## src/rtl/vp_cache_req_sched_if.sv

```systemverilog
// vp_cache_req_sched_if: requester/NOC/response bundle; slave = scheduler (req_*, resp_*, mst_ready in; req_ready, mst_*, outst_cnt, idle, err out), master = environment
interface vp_cache_req_sched_if #(
  parameter int N_REQ = 3,
  parameter int WIDTH = 128
);
  localparam int SW = $clog2(N_REQ);
  logic [N_REQ-1:0] req_valid;
  logic [N_REQ*WIDTH-1:0] req_info;
  logic [N_REQ-1:0] req_ready;
  logic mst_valid;
  logic [WIDTH-1:0] mst_info;
  logic [SW-1:0] mst_src;
  logic mst_ready;
  logic resp_fire;
  logic [SW-1:0] resp_src;
  logic [N_REQ*4-1:0] outst_cnt;
  logic idle;
  logic err_resp_underflow;
  modport slave (
    input req_valid, req_info, mst_ready, resp_fire, resp_src,
    output req_ready, mst_valid, mst_info, mst_src, outst_cnt, idle, err_resp_underflow
  );
  modport master (
    output req_valid, req_info, mst_ready, resp_fire, resp_src,
    input req_ready, mst_valid, mst_info, mst_src, outst_cnt, idle, err_resp_underflow
  );
endinterface

```

## src/rtl/vp_cache_req_sched.sv

```systemverilog
// vp_cache_req_sched: credit-aware weighted round-robin scheduler; ports clk, rst and bus (slave modport of vp_cache_req_sched_if)
module vp_cache_req_sched #(
  parameter int N_REQ = 3,
  parameter int WIDTH = 128,
  parameter int MAX_OUTST = 4,
  parameter int WEIGHT = 2,
  parameter logic [N_REQ-1:0] RESP_MASK = 3'b101
) (
  input logic clk,
  input logic rst,
  vp_cache_req_sched_if.slave bus
);
  localparam int SW = $clog2(N_REQ);
  localparam logic [0:0] ARB = 1'b0;
  localparam logic [0:0] BURST = 1'b1;
  logic [0:0] state_q, state_d;
  logic [SW-1:0] rr_q, rr_d, owner_q, owner_d, src_q, src_d, g, arb_g, idx;
  logic [3:0] burst_q, burst_d;
  logic [3:0] cnt_q [N_REQ];
  logic [3:0] cnt_d [N_REQ];
  logic [WIDTH-1:0] info_q, info_d;
  logic mst_valid_q, mst_valid_d, err_q, err_d;
  logic [N_REQ-1:0] elig, inc, dec_ok;
  logic [N_REQ*4-1:0] cnt_flat;
  logic load_en, arb_found, grant_v, accept;
  function automatic logic [SW-1:0] nxt(input logic [SW-1:0] x);
    return x == SW'(N_REQ - 1) ? '0 : x + 1'b1;
  endfunction
  always_comb begin
    load_en = !mst_valid_q | bus.mst_ready;
    for (int i = 0; i < N_REQ; i++) elig[i] = bus.req_valid[i] & (!RESP_MASK[i] | (cnt_q[i] < 4'(MAX_OUTST)));
    arb_found = 1'b0;
    arb_g = '0;
    idx = '0;
    for (int k = 0; k < N_REQ; k++) begin
      idx = SW'((int'(rr_q) + k) % N_REQ);
      if (!arb_found && elig[idx]) begin
        arb_found = 1'b1;
        arb_g = idx;
      end
    end
    grant_v = state_q == ARB ? arb_found : elig[owner_q];
    g = state_q == ARB ? arb_g : owner_q;
    accept = grant_v & load_en;
    state_d = state_q;
    rr_d = rr_q;
    owner_d = owner_q;
    burst_d = burst_q;
    if (state_q == ARB) begin
      if (accept && WEIGHT > 1) begin
        state_d = BURST;
        owner_d = g;
        burst_d = 4'd1;
      end else if (accept) rr_d = nxt(g);
    end else if (!elig[owner_q] || (accept && burst_q + 4'd1 == 4'(WEIGHT))) begin
      state_d = ARB;
      rr_d = nxt(owner_q);
    end else if (accept) burst_d = burst_q + 4'd1;
    for (int i = 0; i < N_REQ; i++) begin
      inc[i] = accept & (g == SW'(i)) & RESP_MASK[i];
      dec_ok[i] = bus.resp_fire & (bus.resp_src == SW'(i)) & RESP_MASK[i] & (cnt_q[i] != 4'd0);
      cnt_d[i] = cnt_q[i] + {3'b0, inc[i]} - {3'b0, dec_ok[i]};
      cnt_flat[i*4 +: 4] = cnt_q[i];
    end
    err_d = err_q | (bus.resp_fire & ~|dec_ok);
    mst_valid_d = load_en ? accept : mst_valid_q;
    info_d = accept ? bus.req_info[int'(g)*WIDTH +: WIDTH] : info_q;
    src_d = accept ? g : src_q;
  end
  always_ff @(posedge clk) begin
    if (rst) begin
      state_q <= ARB;
      rr_q <= '0;
      owner_q <= '0;
      burst_q <= '0;
      for (int i = 0; i < N_REQ; i++) cnt_q[i] <= '0;
      mst_valid_q <= 1'b0;
      info_q <= '0;
      src_q <= '0;
      err_q <= 1'b0;
    end else begin
      state_q <= state_d;
      rr_q <= rr_d;
      owner_q <= owner_d;
      burst_q <= burst_d;
      for (int i = 0; i < N_REQ; i++) cnt_q[i] <= cnt_d[i];
      mst_valid_q <= mst_valid_d;
      info_q <= info_d;
      src_q <= src_d;
      err_q <= err_d;
    end
  end
  assign bus.req_ready = accept ? N_REQ'(1) << g : '0;
  assign bus.mst_valid = mst_valid_q;
  assign bus.mst_info = info_q;
  assign bus.mst_src = src_q;
  assign bus.outst_cnt = cnt_flat;
  assign bus.idle = !mst_valid_q & ~|cnt_flat;
  assign bus.err_resp_underflow = err_q;
endmodule

```

## src/flat_wrapper.sv

```systemverilog
// flat-port wrapper written by rule: the top's interface ports become plain ports
module vp_cache_req_sched_flat 
#(
  parameter int N_REQ = 3,
  parameter int WIDTH = 128,
  parameter int MAX_OUTST = 4,
  parameter int WEIGHT = 2,
  parameter logic [N_REQ-1:0] RESP_MASK = 3'b101
)
  (clk, rst, bus_req_valid, bus_req_info, bus_mst_ready, bus_resp_fire, bus_resp_src, bus_req_ready, bus_mst_valid, bus_mst_info, bus_mst_src, bus_outst_cnt, bus_idle, bus_err_resp_underflow);
  vp_cache_req_sched_if #(.N_REQ(N_REQ), .WIDTH(WIDTH)) bus_i ();
  input logic clk;
  input logic rst;
  input wire logic [$bits(bus_i.req_valid)-1:0] bus_req_valid;
  input wire logic [$bits(bus_i.req_info)-1:0] bus_req_info;
  input wire logic [$bits(bus_i.mst_ready)-1:0] bus_mst_ready;
  input wire logic [$bits(bus_i.resp_fire)-1:0] bus_resp_fire;
  input wire logic [$bits(bus_i.resp_src)-1:0] bus_resp_src;
  output wire logic [$bits(bus_i.req_ready)-1:0] bus_req_ready;
  output wire logic [$bits(bus_i.mst_valid)-1:0] bus_mst_valid;
  output wire logic [$bits(bus_i.mst_info)-1:0] bus_mst_info;
  output wire logic [$bits(bus_i.mst_src)-1:0] bus_mst_src;
  output wire logic [$bits(bus_i.outst_cnt)-1:0] bus_outst_cnt;
  output wire logic [$bits(bus_i.idle)-1:0] bus_idle;
  output wire logic [$bits(bus_i.err_resp_underflow)-1:0] bus_err_resp_underflow;
  assign bus_i.req_valid = bus_req_valid;
  assign bus_i.req_info = bus_req_info;
  assign bus_i.mst_ready = bus_mst_ready;
  assign bus_i.resp_fire = bus_resp_fire;
  assign bus_i.resp_src = bus_resp_src;
  assign bus_req_ready = bus_i.req_ready;
  assign bus_mst_valid = bus_i.mst_valid;
  assign bus_mst_info = bus_i.mst_info;
  assign bus_mst_src = bus_i.mst_src;
  assign bus_outst_cnt = bus_i.outst_cnt;
  assign bus_idle = bus_i.idle;
  assign bus_err_resp_underflow = bus_i.err_resp_underflow;
  vp_cache_req_sched #(.N_REQ(N_REQ), .WIDTH(WIDTH), .MAX_OUTST(MAX_OUTST), .WEIGHT(WEIGHT), .RESP_MASK(RESP_MASK)) u_core (.clk(clk), .rst(rst), .bus(bus_i));
endmodule
```

## config.mk

```make
export PLATFORM = asap7
export DESIGN_NAME = vp_cache_req_sched_flat
export DESIGN_NICKNAME = d
export VERILOG_FILES = /design/src/rtl/vp_cache_req_sched_if.sv /design/src/rtl/vp_cache_req_sched.sv /design/src/flat_wrapper.sv
export SDC_FILE = /design/constraint.sdc
export NUM_CORES = 1
export LEC_CHECK = 0
export BUFFER_PORTS_ARGS = -buffer_cell BUFx2_ASAP7_75t_R
export CORE_ASPECT_RATIO = 0.9
export CORE_MARGIN = 1.5
export CORE_UTILIZATION = 52
export CORNER = TC
export CTS_BUF_LIST = BUFx8_ASAP7_75t_R
export DETAILED_ROUTE_END_ITERATION = 10
export PLACE_DENSITY = 0.88
export SETUP_SLACK_MARGIN = 50.0
export SYNTH_ARGS = -nofsm -noshare
export SYNTH_HDL_FRONTEND = slang
export SYNTH_SLANG_ARGS = --single-unit
```

## constraint.sdc

```tcl
# times in ps, capacitances in fF
create_clock -name clk -period 420 [get_ports clk]
set_clock_uncertainty 15 [all_clocks]
set_input_delay 0 -clock clk [delete_from_list [all_inputs] [get_ports clk]]
set_output_delay 0 -clock clk [all_outputs]
set_load 1 [all_outputs]
```

==> results of run 1 <==
cell type report:
cell class	instances	area (um^2)	share of cell area
Sequential cell	149	43.5	0.161
Tie cell	4	0.175	0.000649
Clock inverter	11	0.948	0.00352
Timing Repair Buffer	1378	105	0.391
Tap cell	124	3.62	0.0134
Inverter	155	6.84	0.0254
Clock buffer	20	3.50	0.0130
Multi-Input combinational cell	742	105	0.391
how the worst min path moves through the flow:
stage / startpoint / end / slack [ps] / cells past startpoint
after floorplan: bus_mst_ready / u_core.bus.mst_valid$_SDFFE_PP0P_ / 0.7 / 2
after global placement: bus_mst_ready / u_core.bus.mst_valid$_SDFFE_PP0P_ / 18 / 3
after detailed placement: bus_mst_ready / u_core.bus.mst_valid$_SDFFE_PP0P_ / 18 / 3
after CTS: bus_req_info[29] / u_core.bus.mst_info[29]$_SDFFE_PP0P_ / -46 / 3
after global routing: bus_req_info[265] / u_core.bus.mst_info[9]$_SDFFE_PP0P_ / -42 / 3
final: bus_req_info[355] / u_core.bus.mst_info[99]$_SDFFE_PP0P_ / -38 / 3
registers in the layout (all words and copies together), names as in the netlist:
name,cells
u_core.bus.mst_valid,1
u_core.cnt_q,8
u_core.state_q,1
u_core.bus.err_resp_underflow,1
u_core.rr_q,2
u_core.bus.mst_src,2
u_core.bus.mst_info,128
u_core.owner_q,2
u_core.burst_q,4
cell usage in the layout (no fill, tap or decap), types with 5 or more instances in the layout:
cell      netlist  routed
AND2x2         11       8
AND3x1        267     265
AND4x1          5       5
AO31x2        130     130
BUFx12f         1       7
BUFx2          94    1326
BUFx3          29      22
BUFx6f          6       7
BUFx8           0      21
DFFHQNx1      149     148
INVx1         154     153
INVx2           1       5
NOR2x1          6       6
OA21x2        135     135
OA31x2        130     130
OAI21x1         6       6
OR3x1           5       5
OR4x1           6       6
worst max-delay path, stage by stage (launching register included):
cell	delay, ps
DFFHQNx2	77
BUFx3	31
AND3x1	20
AOI221x1	32
BUFx24	45
BUFx4f	61
AND3x1	36
OA31x2	34
metal layers:
metal	part of all wire	vias to the layer above	wire, um
M5	0.11	18	940
M1	-	6805	-
M7	0.0010	-	9
M3	0.48	2945	4200
M2	0.24	10400	2110
M6	0.0010	6	9
M4	0.17	774	1450
power by group through the flow:
stage / Clock, mW / Combinational (mW) / Sequential [mW]
6_report: 0.362 / 1.72 / 0.684
5_1_grt: 0.365 / 1.73 / 0.686
4_1_cts: 0.347 / 1.45 / 0.669
3_5_place_dp: 0 / 1.35 / 0.685
3_3_place_gp: 0 / 1.33 / 0.684
2_1_floorplan: 0 / 1.11 / 0.677
through the flow:
stage | utilization | std cells | hold WS, ps | cell area, um^2
2_1_floorplan | - | 1196 | 0.729 | 168
3_3_place_gp | 0.640 | 1737 | 18.4 | 203
3_5_place_dp | 0.640 | 1737 | 18.3 | 203
4_1_cts | 0.743 | 2141 | -46.1 | 235
5_1_grt | 0.852 | 2583 | -41.9 | 269
6_report | 0.852 | 2583 | -38.3 | 269
kinds of logic (layout without fill, tap and decap cells):
kind of cell	after synthesis	in the layout	share of synthesized area
AO/OA/AOI/OAI	419	419	0.451
AND/OR/NAND/NOR	317	317	0.170
buffers and inverters	301	1564	0.114
flip-flops	149	149	0.259
XOR/XNOR	4	4	0.00382
adder cells (fa/ha/maj)	2	2	0.00243
other	1	4	0.000261
what timing repair did:
| action | in CTS | in global routing |
|---|---|---|
| cloned | 2 | 8 |
| setup buffers | 12 | 3 |
| pin swaps | 4 | 4 |
| gates resized for setup | 7 | 38 |
| hold endpoints to repair | 142 | 128 |
| hold buffers | 359 | 431 |
| setup endpoints to repair | 70 | 117 |
==> run_results.csv, run 1 <==
group,metric,value,unit
logic_synthesis,ys.warnings.count,2,
global_routing,grt-busiest-layer,"M3",
floorplanning,io_pins,541,
hold_path,hp-class,"primary input to flip-flop",
pwr,p_comb_frac,0.621,
global_routing,use_m3,0.338,
clock_network,clockBufferDepth,2,
floorplanning,core,316,um^2
logic_synthesis,yosysMostFrequentCell,"AND3x1",
pwr,peakVddDrop,4.31,mV
worst_setup_path,startpoint_type,"flip-flop",
logic_synthesis,synth_area,168,um^2
timing,timing.hold.ws,-38.3,ps
flow_run,cap_violations,0,
logic_synthesis,yosys-top-cells-area,"DFFHQNx1 26%, AO31x2 18%, OA31x2 17%, AND3x1 14%, OA21x2 8.2%",
timing,setup_ws,-33.7,ps
status,status,"finished with violations",
detailed_routing,drtIter0Drc,609,
clock_network,clkSinkCount,149,
layout,fin_nets,2842,
timing,timing.final.crit_period,454,ps
worst_setup_path,endpoint_kind,"flip-flop",
worst_setup_path,cp.arrival,491,ps
logic_synthesis,ys_ff_latch,149,
floorplanning,die_h,20.0,um
pwr,swShare,0.401,
worst_setup_path,crit_end,"u_core.bus.mst_info[87]$_SDFFE_PP0P_",
layout,drive_above_1_share,0.745,
logic_synthesis,synth_cell_types,37,
clock_network,cts-root-buf,"BUFx8",
detailed_routing,antenna_left,0,
pwr,p_per_area,10300,nW/um^2
worst_setup_path,worst-setup-path-type,"flip-flop to flip-flop",
placed_design,place_hpwl,3870,um
placed_design,dp_slack,31.4,ps
timing,setup_viol,47,
pwr,seqPwrFrac,0.248,
pwr,p_leak,230,nW
detailed_routing,wl_per_cell,3.37,um
timing,slew_viol_final,0,
worst_setup_path,timing.rr.end,"u_core.bus.mst_info[87]$_SDFFE_PP0P_",
logic_synthesis,syn_inst,1193,
floorplanning,dieWidth,21.9,um
worst_setup_path,cp.required,457,ps
worst_setup_path,cp-startpoint,"u_core.state_q$_SDFF_PP0_",
detailed_routing,drc,0,
clock_network,h-tree-depth,4,
global_routing,use_m2,0.315,
timing,final-hold-violation-count,121,
layout,diodes,0,
clock_network,cts_tree,"built",
timing,worst_pin_slew,269,ps
global_routing,use_m4,0.0844,
logic_synthesis,synth_top_area_frac,0.259,
layout,syn_to_final_growth,60.6,%
timing,rsz0062_at_grt,"yes",
detailed_routing,dr.pass1.iters,4,
detailed_routing,routed-via-count,20900,
logic_synthesis,synth.largest_area_cell,"DFFHQNx1",
timing,relSlewSlack,0.161,
clock_network,clkSlewWorstSetupHoldPaths,21,ps
pwr,pwr-share-clk,0.131,
logic_synthesis,synth_top_flop_cell,"DFFHQNx1",
worst_setup_path,rrSetupSlack,-34,ps
global_routing,grt_max_degree,129,
logic_synthesis,yosysSeqAreaShare,0.259,
pwr,internal_power,1.66,mW
logic_synthesis,syn_area_per_cell,0.141,um^2
worst_setup_path,rr_startpoint,"u_core.state_q$_SDFF_PP0_",
placed_design,io_buffers,536,
clock_network,clock_latency,67,ps
logic_synthesis,ys_top_cells_by_count,"267 x AND3x1, 154 x INVx1, 149 x DFFHQNx1",
timing,setup_tns,-954,ps
floorplanning,dieArea,440,um^2
detailed_routing,routed_wirelength,8720,um
worst_setup_path,r2r_cells,7,
logic_synthesis,async_flop_share,0,
pwr,p_switching,1.11,mW
global_routing,grt-ovfl-total,0,
floorplanning,rows,62,
timing,fmax,2200,MHz
timing,timing.final.crit_share,1.08,
global_routing,grt_pass1_wl,9380,um
status,violations,"negative hold slack, negative setup slack",
worst_setup_path,critPathMaxFanout,134,
layout,fillers,834,
detailed_routing,avgViaCountPerCell,8.10,
placed_design,place.gp.congestion,0.611,
global_routing,grt_pass1_vias,16000,
global_routing,track_usage,0.170,
pwr,p_total,2.76,mW
clock_network,cts_made_buffers,17,
floorplanning,start_util,0.530,
No activity file was read; power rests on OpenSTA's default activity.
==> run 2, diff against run 1 <==
Settings changed: PLACE_DENSITY 0.88 to 0.85.
==> run 2 against run 1 <==
  * The flow finishes with violations (negative hold slack, max-slew violations, negative setup slack)
  * Fmax decreased by 0.16%
  * Cell count increased by 0.46%
  * Cell area decreased by 0.11%
  * Sequential cell count unchanged
  * Critical path depth unchanged
==> run_results.csv, run 2 (synthesized netlist as in run 1, its figures left out) <==
group,metric,value,unit
clock_network,cts_made_buffers,17,
status,status,"finished with violations",
placed_design,io_buffers,536,
worst_setup_path,startpoint_type,"flip-flop",
global_routing,grt_pass1_vias,15900,
global_routing,grt_max_degree,257,
floorplanning,dieArea,440,um^2
timing,setup_viol,34,
placed_design,dpl_cell_area,203,um^2
layout,design_area,269,um^2
worst_setup_path,cp.arrival,493,ps
detailed_routing,drc,0,
global_routing,track_usage,0.167,
timing,slew_viol_final,31,
worst_setup_path,worst-setup-path-type,"flip-flop to flip-flop",
clock_network,clock_latency,67,ps
worst_setup_path,cp_slowest_cell,"DFFHQNx1",
timing,final-hold-violation-count,121,
detailed_routing,dr_wl_m3,4230,um
placed_design,dp_slack,24.5,ps
timing,timing.final.crit_period,454,ps
worst_setup_path,crit_path_cell_trace,"AND3x1, OAI21x1, AOI221x1, BUFx24, AND3x1, BUFx2, OA31x2",
timing,rsz0062_at_grt,"yes",
detailed_routing,wl_per_cell,3.36,um
pwr,peakVddDrop,4.58,mV
floorplanning,start_util,0.530,
floorplanning,dieWidth,21.9,um
timing,setup_ws,-34.4,ps
timing,relSlewSlack,-0.0361,
clock_network,cts-root-buf,"BUFx8",
layout,mostFrequentLayoutCells,"1,326 x BUFx2, 264 x AND3x1, 157 x INVx1",
hold_path,hp-class,"primary input to flip-flop",
status,violations,"negative hold slack, max-slew violations, negative setup slack",
detailed_routing,antenna_left,0,
timing,timing.hold.ws,-41.2,ps
layout,syn_to_final_growth,60.4,%
timing,worst_pin_slew,332,ps
pwr,p_leak,228,nW
detailed_routing,routed-via-count,20800,
layout,fin_nets,2853,
detailed_routing,m4_length,1440,um
worst_setup_path,rrSetupSlack,-34,ps
worst_setup_path,critPathMaxFanout,128,
floorplanning,rows,62,
global_routing,grt_pass1_wl,9210,um
placed_design,place.gp.congestion,0.589,
global_routing,grt-ovfl-total,0,
clock_network,h-tree-depth,4,
detailed_routing,routedLengthm2,2090,um
placed_design,place_hpwl,3870,um
layout,final_common_cell,"BUFx2",
pwr,p_per_area,10300,nW/um^2
flow_run,cap_violations,0,
detailed_routing,drtIter0Drc,457,
floorplanning,io_pins,541,
clock_network,clkSlewWorstSetupHoldPaths,21,ps
floorplanning,core,316,um^2
worst_setup_path,endpoint_kind,"flip-flop",
worst_setup_path,slowest_delay,64,ps
detailed_routing,avgViaCountPerCell,8.01,
timing,fmax,2200,MHz
worst_setup_path,cp.required,459,ps
clock_network,clockBufferDepth,2,
detailed_routing,dr.pass1.iters,4,
detailed_routing,routed_wirelength,8720,um
layout,drive_above_1_share,0.745,
layout,diodes,0,
layout,largest_reg_flops,128,
floorplanning,die_h,20.0,um
worst_setup_path,cpMostUsedCell,"AND3x1",
timing,timing.final.crit_share,1.08,
clock_network,clkSinkCount,149,
layout,fillers,894,
clock_network,cts_tree,"built",
==> run 2: cell count changes in the layout (fill, tap and decap cells not counted), sizes merged <==
cell  before   now
BUF     1398  1409
INV      166   167
==> run 2: final timing paths <==
| check | startpoint | to | cells after the start |
|---|---|---|---|
| hold reg to reg | u_core.bus.err_resp_underflow$_SDFF_PP0_ | u_core.bus.err_resp_underflow$_SDFF_PP0_ | 2 |
| hold / removal | bus_req_info[20] | u_core.bus.mst_info[20]$_SDFFE_PP0P_ | 3 |
| setup reg to reg | u_core.cnt_q[0][2]$_SDFF_PP0_ | u_core.bus.mst_info[84]$_SDFFE_PP0P_ | 7 |
| setup / recovery | u_core.cnt_q[0][2]$_SDFF_PP0_ | u_core.bus.mst_info[84]$_SDFFE_PP0P_ | 7 |
==> run 2: report_power, final <==
part	switching (mW)	leakage [nW]	internal, mW	total (mW)
combinational	0.867	189	0.860	1.73
clock	0.182	5.52	0.170	0.352
sequential	0.0563	33.8	0.626	0.682
==> run 2: layout make-up <==
type	instances	area (um^2)	area share
clock inverter	12	0.773	0.00287
tap	124	3.62	0.0134
multi-input combinational	742	105	0.392
sequential	149	43.5	0.162
timing repair buffer	1389	105	0.391
tie	4	0.175	0.000650
clock buffer	20	3.50	0.0130
inverter	155	6.82	0.0254
==> run 2: metrics by stage <==
stage,setup TNS [ps],std cells,power (mW),hold WS (ps),util
2_1_floorplan,0,1196,1.79,0.729,-
3_3_place_gp,0,1743,2.02,18.4,0.641
3_5_place_dp,0,1743,2.03,18.5,0.641
4_1_cts,0,2136,2.45,-47.0,0.740
5_1_grt,0,2595,2.79,-43.6,0.851
6_report,-853,2595,2.76,-41.2,0.851
==> run 2: repair_timing <==
item,CTS,global route
hold endpoints to repair,142,136
hold buffers,357,433
pin swaps,1,11
gates cloned,1,4
endpoints found under the setup margin,93,131
gates resized for setup,10,12
setup buffers,3,22
==> run 2: per-layer routing <==
metal / GRT usage / share of wire / up-vias
M4: 0.0884 / 0.17 / 734
M6: 0 / 0.0010 / 8
M5: 0.0901 / 0.11 / 8
M2: 0.316 / 0.24 / 10300
M1: - / - / 6828
M3: 0.326 / 0.49 / 2898
M7: 0 / 0.0018 / -
==> run 2: critical path, delay by kind of cell, from the launching register on <==
kind,cells,cell delay [ps]
compound gates,3,96
flops,1,64
simple gates,2,95
buf+inv,2,65
==> run 3, diff against run 2 <==
--- a/config.mk
+++ b/config.mk
@@ -14,2 +14,3 @@
 export DETAILED_ROUTE_END_ITERATION = 10
+export HOLD_SLACK_MARGIN = 12.0
 export PLACE_DENSITY = 0.85
--- a/constraint.sdc
+++ b/constraint.sdc
@@ -5,2 +5,2 @@
 set_output_delay 0 -clock clk [all_outputs]
-set_load 1 [all_outputs]
+set_load 10 [all_outputs]
==> run 3 against run 2 <==
  * Register-to-register slack gained 24 ps
  * Critical path type unchanged
  * Utilization up 0.29 points
  * Clock power fell by 3%
  * The flow finishes with violations (negative hold slack, negative setup slack)
  * Global-route usage decreased by 0.29 points
  * Via count fell by 0.55%
  * Fmax grew 5.5%
==> run_results.csv, run 3 (synthesized netlist as in run 1, its figures left out) <==
group,metric,value,unit
layout,fin_nets,2842,
timing,timing.hold.ws,-41.7,ps
detailed_routing,routed-via-count,20700,
worst_setup_path,rr_startpoint,"u_core.cnt_q[0][3]$_SDFF_PP0_",
timing,final-hold-violation-count,123,
worst_setup_path,crit_path_cell_trace,"BUFx3, AND3x2, OAI21x1, AOI221x1, BUFx3, BUFx24, AND3x1, BUFx2, OA31x2",
floorplanning,io_pins,541,
clock_network,clkSlewWorstSetupHoldPaths,22,ps
worst_setup_path,r2r_cells,9,
timing,worst_pin_slew,217,ps
clock_network,cts_tree,"built",
layout,mostFrequentLayoutCells,"1,322 x BUFx2, 263 x AND3x1, 154 x INVx1",
worst_setup_path,cp.required,459,ps
detailed_routing,drtIter0Drc,550,
detailed_routing,m4_length,1460,um
worst_setup_path,endpoint_kind,"flip-flop",
pwr,p_per_area,11700,nW/um^2
hold_path,hp-class,"primary input to flip-flop",
clock_network,h-tree-depth,4,
placed_design,dpl_cell_area,202,um^2
clock_network,cts-root-buf,"BUFx8",
timing,setup_ws,-10.7,ps
placed_design,place.gp.congestion,0.584,
global_routing,grt_pass1_vias,15600,
global_routing,track_usage,0.164,
layout,fillers,840,
global_routing,grt_pass1_wl,9070,um
pwr,p_comb_frac,0.677,
pwr,peakVddDrop,5.93,mV
detailed_routing,dr.pass1.iters,5,
floorplanning,rows,62,
worst_setup_path,cp.depth,9,
worst_setup_path,rrSetupSlack,-11,ps
layout,largest_reg_flops,128,
worst_setup_path,timing.rr.end,"u_core.bus.mst_info[64]$_SDFFE_PP0P_",
floorplanning,dieWidth,21.9,um
worst_setup_path,cp_top_family,"buffers and inverters",
detailed_routing,antenna_left,0,
pwr,seqPwrFrac,0.216,
pwr,p_switching,1.51,mW
clock_network,clkSinkCount,149,
flow_run,cap_violations,0,
placed_design,place_hpwl,3820,um
timing,slew_viol_final,0,
floorplanning,die_h,20.0,um
floorplanning,start_util,0.530,
clock_network,clockBufferDepth,2,
detailed_routing,routed_wirelength,8560,um
layout,final_core_utilization,0.854,
global_routing,grt_max_degree,257,
layout,final_common_cell,"BUFx2",
placed_design,io_buffers,536,
global_routing,grt-ovfl-total,0,
worst_setup_path,worst-path-buf-inv,4,
pwr,internal_power,1.65,mW
timing,fmax,2320,MHz
worst_setup_path,startpoint_type,"flip-flop",
worst_setup_path,cpMostUsedCell,"BUFx3",
timing,setup_viol,14,
layout,drive_above_1_share,0.745,
layout,diodes,0,
clock_network,clock_latency,68,ps
worst_setup_path,cp-startpoint,"u_core.cnt_q[0][3]$_SDFF_PP0_",
detailed_routing,wl_per_cell,3.31,um
layout,syn_to_final_growth,60.9,%
clock_network,cts_made_buffers,17,
worst_setup_path,cp.arrival,470,ps
layout,design_area,270,um^2
timing,rsz0062_at_grt,"yes",
timing,timing.final.crit_period,431,ps
worst_setup_path,slowest_delay,57,ps
detailed_routing,dr_wl_m3,4160,um
timing,relSlewSlack,0.322,
timing,timing.final.crit_share,1.03,
worst_setup_path,cp_slowest_cell,"DFFHQNx1",
detailed_routing,routedLengthm2,2110,um
worst_setup_path,worst-setup-path-type,"flip-flop to flip-flop",
pwr,swShare,0.478,
detailed_routing,drc,0,
status,violations,"negative hold slack, negative setup slack",
worst_setup_path,critPathMaxFanout,128,
floorplanning,dieArea,440,um^2
pwr,pwr-share-clk,0.107,
floorplanning,core,316,um^2
status,status,"finished with violations",
detailed_routing,avgViaCountPerCell,8.01,
worst_setup_path,crit_end,"u_core.bus.mst_info[64]$_SDFFE_PP0P_",
pwr,p_leak,231,nW
==> run 3: cell type report <==
| cell class | count | area (um^2) | share of cell area |
|---|---|---|---|
| inverter | 155 | 6.84 | 0.0253 |
| tie | 4 | 0.175 | 0.000648 |
| timing repair buffer | 1378 | 106 | 0.394 |
| clock buffer | 17 | 2.97 | 0.0110 |
| multi-input combinational | 742 | 105 | 0.391 |
| sequential | 149 | 43.5 | 0.161 |
| clock inverter | 14 | 1.08 | 0.00400 |
| tap | 124 | 3.62 | 0.0134 |
==> run 3: repair_timing <==
| item | 4_1_cts | 5_1_grt |
|---|---|---|
| gates resized for setup | 19 | 34 |
| hold buffers | 357 | 431 |
| pin swaps | 1 | 18 |
| endpoints found under the hold margin | 142 | 138 |
| endpoints found under the setup margin | 108 | 129 |
| gates cloned | 1 | 6 |
| setup buffers | 8 | 15 |
==> run 3: power by group through the flow <==
stage	clock, mW	combinational [mW]	sequential (mW)
6_report	0.340	2.14	0.682
5_1_grt	0.343	2.16	0.685
3_5_place_dp	0	1.75	0.685
4_1_cts	0.324	1.87	0.669
2_1_floorplan	0	1.52	0.677
3_3_place_gp	0	1.74	0.684
==> run 3: routing by layer <==
metal  global-route usage  vias to the layer above  share of wire
M1                      -                     6805              -
M2                  0.306                    10300           0.25
M3                  0.324                     2880           0.49
M4                 0.0878                      686           0.17
M5                 0.0888                       14          0.096
M6                      0                        0        0.00058
M7                      0                        -              0
==> run 3: worst min-delay path by stage <==
stage | from | end | slack (ps) | cells past startpoint
global placement | bus_mst_ready | u_core.bus.mst_valid$_SDFFE_PP0P_ | 19 | 3
floorplan | bus_mst_ready | u_core.bus.mst_valid$_SDFFE_PP0P_ | 0.7 | 2
global route | bus_req_info[346] | u_core.bus.mst_info[90]$_SDFFE_PP0P_ | -43 | 3
detailed placement | bus_mst_ready | u_core.bus.mst_valid$_SDFFE_PP0P_ | 18 | 3
CTS | bus_req_info[15] | u_core.bus.mst_info[15]$_SDFFE_PP0P_ | -47 | 3
finish | bus_req_info[346] | u_core.bus.mst_info[90]$_SDFFE_PP0P_ | -42 | 3
==> run 3: stage by stage <==
stage | hold slack [ps] | instances | worst slack [ps] | power (mW) | TNS, ps
after detailed placement | 18.3 | 1734 | 24.7 | 2.44 | 0
after global routing | -42.9 | 2583 | 10.9 | 3.19 | 0
final | -41.7 | 2583 | -10.7 | 3.16 | -72.5
after floorplan | 0.729 | 1196 | 5.41 | 2.20 | 0
after global placement | 19.1 | 1734 | 29.7 | 2.42 | 0
after CTS | -46.9 | 2131 | 46.9 | 2.86 | 0
==> run 3: worst min-delay path: cells and delay by family <==
kind,cells,cell delay (ps)
buf+inv,1,16
compound gates,2,41
